**config.mk**
```make
export PLATFORM = asap7
export DESIGN_NAME = mmm_res_reduce
export DESIGN_NICKNAME = d
export VERILOG_FILES = /design/src/rtl/mmm_res_reduce.sv
export SDC_FILE = /design/constraint.sdc
export NUM_CORES = 2
export LEC_CHECK = 0
export ABC_AREA = 1
export BUFFER_PORTS_ARGS = -buffer_cell BUFx2_ASAP7_75t_R
export CAP_MARGIN = 20
export CORE_MARGIN = 1
export CORE_UTILIZATION = 45
export CORNER = WC
export CTS_CLUSTER_DIAMETER = 5
export DETAILED_ROUTE_END_ITERATION = 12
export PLACE_DENSITY = 0.65
export SLEW_MARGIN = 20
export SYNTH_ARGS = -nofsm -noshare
export SYNTH_HDL_FRONTEND = slang
export SYNTH_SLANG_ARGS = --single-unit
```
**constraint.sdc**
```tcl
# times in ps, capacitances in fF
create_clock -name clk -period 1380 [get_ports clk]
set_clock_uncertainty 5 [all_clocks]
set_input_delay 138 -clock clk [delete_from_list [all_inputs] [get_ports clk]]
set_output_delay 138 -clock clk [all_outputs]
set_load 3 [all_outputs]
```
**src/rtl/mmm_res_reduce.sv**
```systemverilog
// mmm_res_reduce: reduces an unreduced Montgomery result into [0, p) by bounded repeated subtraction.
// Defining MMM_RED_ERR_EN adds the o_err port, which flags reductions that hit MAXIT or have p == 0.
module mmm_res_reduce #(
  parameter int IDW   = 256,
  parameter int ODW   = IDW + 3,
  parameter int MAXIT = 8
) (
  input  logic           clk,
  input  logic           rstn,
  input  logic           i_valid,
  output logic           o_ready,
  input  logic [ODW-1:0] i_res,
  input  logic [IDW-1:0] i_p,
  output logic           o_valid,
  input  logic           i_ready,
  output logic [IDW-1:0] o_res
`ifdef MMM_RED_ERR_EN
  ,
  output logic           o_err
`endif
);
  localparam int CW = $clog2(MAXIT + 1);
  typedef enum logic [1:0] {IDLE, SUB, DONE} state_t;
  state_t         state;
  logic [ODW-1:0] acc, preg;
  logic [CW-1:0]  cnt;
  logic           arm;
  logic           ge;
  assign ge      = acc >= preg;
  assign o_ready = state == IDLE;
  assign o_valid = state == DONE;
`ifdef MMM_RED_ERR_EN
  always_ff @(posedge clk or negedge rstn)
    if (!rstn) o_err <= 1'b0;
    else if (state == SUB && arm && (!ge || preg == '0 || cnt == CW'(MAXIT))) o_err <= ge;
    else if (state == DONE && i_ready) o_err <= 1'b0;
`endif
  // The first SUB cycle only arms the loop, giving a fixed two-cycle minimum latency.
  always_ff @(posedge clk or negedge rstn)
    if (!rstn) begin
      state <= IDLE;
      acc   <= '0;
      preg  <= '0;
      cnt   <= '0;
      arm   <= 1'b0;
      o_res <= '0;
    end else begin
      case (state)
        IDLE: if (i_valid) begin
          acc   <= i_res;
          preg  <= ODW'(i_p);
          cnt   <= '0;
          arm   <= 1'b0;
          state <= SUB;
        end
        SUB: if (!arm) arm <= 1'b1;
        else if (!ge || preg == '0 || cnt == CW'(MAXIT)) begin
          o_res <= acc[IDW-1:0];
          state <= DONE;
        end else begin
          acc <= acc - preg;
          cnt <= cnt + 1'b1;
        end
        DONE: if (i_ready) state <= IDLE;
        default: state <= IDLE;
      endcase
    end
endmodule
```
==> impl_metrics.ini <==
[outcome]
status = completed

[die]
die_h_um = 51.2
core_um2 = 2400
die_area_um2 = 2620
floorplan.initialDensity = 0.453
io_pins = 777
die_x_um = 51.2
rows = 181

[worst_setup_path]
required_ps = 1482
path_class = reg -> reg
cp-start-kind = flop
cp_max_fo = 27
crit_path_end_kind = flop
arrival_ps = 1135

[final_layout]
final_common_cell = INVx1
drive_gt1_frac = 0.264
layout_common_cells = 1581 x INVx1, 1533 x OAI21x1, 1093 x BUFx2
layout.nets = 11565
stdcell_area_um2 = 1280
diodes = 0
area_delta_synth_final_pct = 17.8

[global_routing]
grt_pass1_wl_um = 52600
grt_usage = 0.169
grt_max_degree = 91
first_global_vias = 81385
grt_overflow_total = 0

[sta]
timing.hold.ws_ps = 26.6
fin_crit_ps = 1033
hold_viol = 0
worst_slew_pin_slew_ps = 264
finalCritPeriodShare = 0.748
rsz0062_at_grt = false
max_slew_margin = 0.174
fmax_ghz = 0.968
fin_setup_tns_ps = 0
drv_slew = 0
setup_viol_count_final = 0

[clock_network]
post_cts_resized = 0
cts_buffers = 137
clockRootBuffer = BUFx16f
cts_setup_buffers = 0
clock-sinks = 778
clkTransAtPathRegs_ps = 16
cts_tree = built
clockBufferDepth = 3
htreeDepth = 4
clock_latency_ps = 164

[placed_design]
postPlaceCellArea_um2 = 1170
portBuffers = 776
dp_hpwl_um = 32100
routabilityCongestion = 0.727

[yosys]
synth_flop_cell = DFFASRHQNx1
ys_seq_area_frac = 0.271
netlist.area_leader.share = 0.271
ys_warn_count = 1
synthTopCellsByArea = DFFASRHQNx1 27%, OAI21x1 16%, AOI21x1 9.4%
syn_inst = 9272
syn_avg_cell_area_um2 = 0.117
async_flop_share = 1.00
netlist_area_um2 = 1090
yosys.area.top_type = DFFASRHQNx1
synth_cell_types = 36
synth-seq-cells = 778

[drt]
drc = 0
drtIter0Drc = 1475
viasPerCell = 7.84
wl_per_cell_um = 3.26
via_count = 91043
first_pass_iters = 4
ant_nets = 0
routed_wl_um = 37900

[flow_run]
cap_violations = 0

[min_path]
hold_class = in -> reg
-- worst paths after layout --
kind	to	cells past startpoint	slack, ps	start
setup / recovery	acc[248]	16	347	preg[196]
hold / removal	arm	3	27	i_valid
setup reg to reg	acc[248]	16	347	preg[196]
hold reg to reg	o_res[206]	1	75	acc[206]
max in group asynchronous	preg[71]	4	971	rstn
min in group asynchronous	preg[151]	2	27	rstn
-- registers in the layout, indices dropped and copies added (netlist names) --
register	count
acc	259
arm	1
cnt	4
o_res	256
preg	256
state	2
-- layout make-up --
class | count | area, um^2
flip-flops and latches | 778 | 295
fillers | 12728 | 1120
multi-input cells | 6577 | 693
clock buffers | 183 | 67.3
clock inverters | 67 | 15.5
tie cells | 778 | 34.0
well taps | 453 | 13.2
repair buffers | 1168 | 94.1
inverters | 1605 | 70.6
-- cell usage after synthesis (21+ instances only) --
cell / number
DFFASRHQNx1: 778
NAND2x2: 131
BUFx2: 169
NOR2x1: 877
AOI21x1: 877
BUFx6f: 26
BUFx3: 79
XNOR2x2: 224
AND3x1: 51
OA21x2: 171
INVx1: 1583
NAND3x1: 51
AND4x1: 86
MAJx2: 21
NAND2x1: 885
XOR2x2: 124
AO21x1: 593
AND2x2: 798
AO22x1: 51
BUFx12f: 23
OR3x1: 37
OAI21x1: 1533
INVx2: 22
-- worst max-delay path: stages, from the launching register on --
cell	delay, ps
DFFASRHQNx1	115
XNOR2x2	77
NAND2x1	36
NOR2x1	35
AND2x2	46
AND2x2	43
AND2x2	42
AND3x1	51
AND2x2	46
INVx1	18
AOI21x1	22
OAI21x1	33
AOI21x1	98
BUFx6f	73
BUFx2	135
NAND2x1	55
OAI21x1	30
-- cells by family after synthesis --
kind of cell,after synthesis,share of synthesized area
adders and majority gates,22,0.00272
AOI/OAI and AO/OA,3253,0.332
other,1,0.0000402
buffers and inverters,1916,0.0929
DFF,778,0.271
and+or+nand+nor,2954,0.250
xor gates and xnor gates,348,0.0513
-- timing repair --
action                     in CTS  in global routing
setup endpoints to repair       0                  0
hold buffers                  274                  0
hold endpoints to repair      287                  0
-- per-layer routing --
metal  GRT usage  up-vias  routed length [um]
M1             -    32447                   -
M2         0.346    50255               11700
M3         0.352     7036               18600
M4        0.0647     1234                5120
M5        0.0624       45                2320
M6      0.000584       26                  35
M7       0.00408        -                 115
-- per-stage QoR --
step	instances	util	setup slack, ps
detailed placement	11068	0.489	381
global route	11609	0.534	333
finish	11609	0.534	347
floorplan	10049	-	656
CTS	11592	0.532	355
global placement	11055	0.488	383
Power is not shown: default switching activity piles up to over one toggle a cycle in this logic, so the estimate is an artifact.
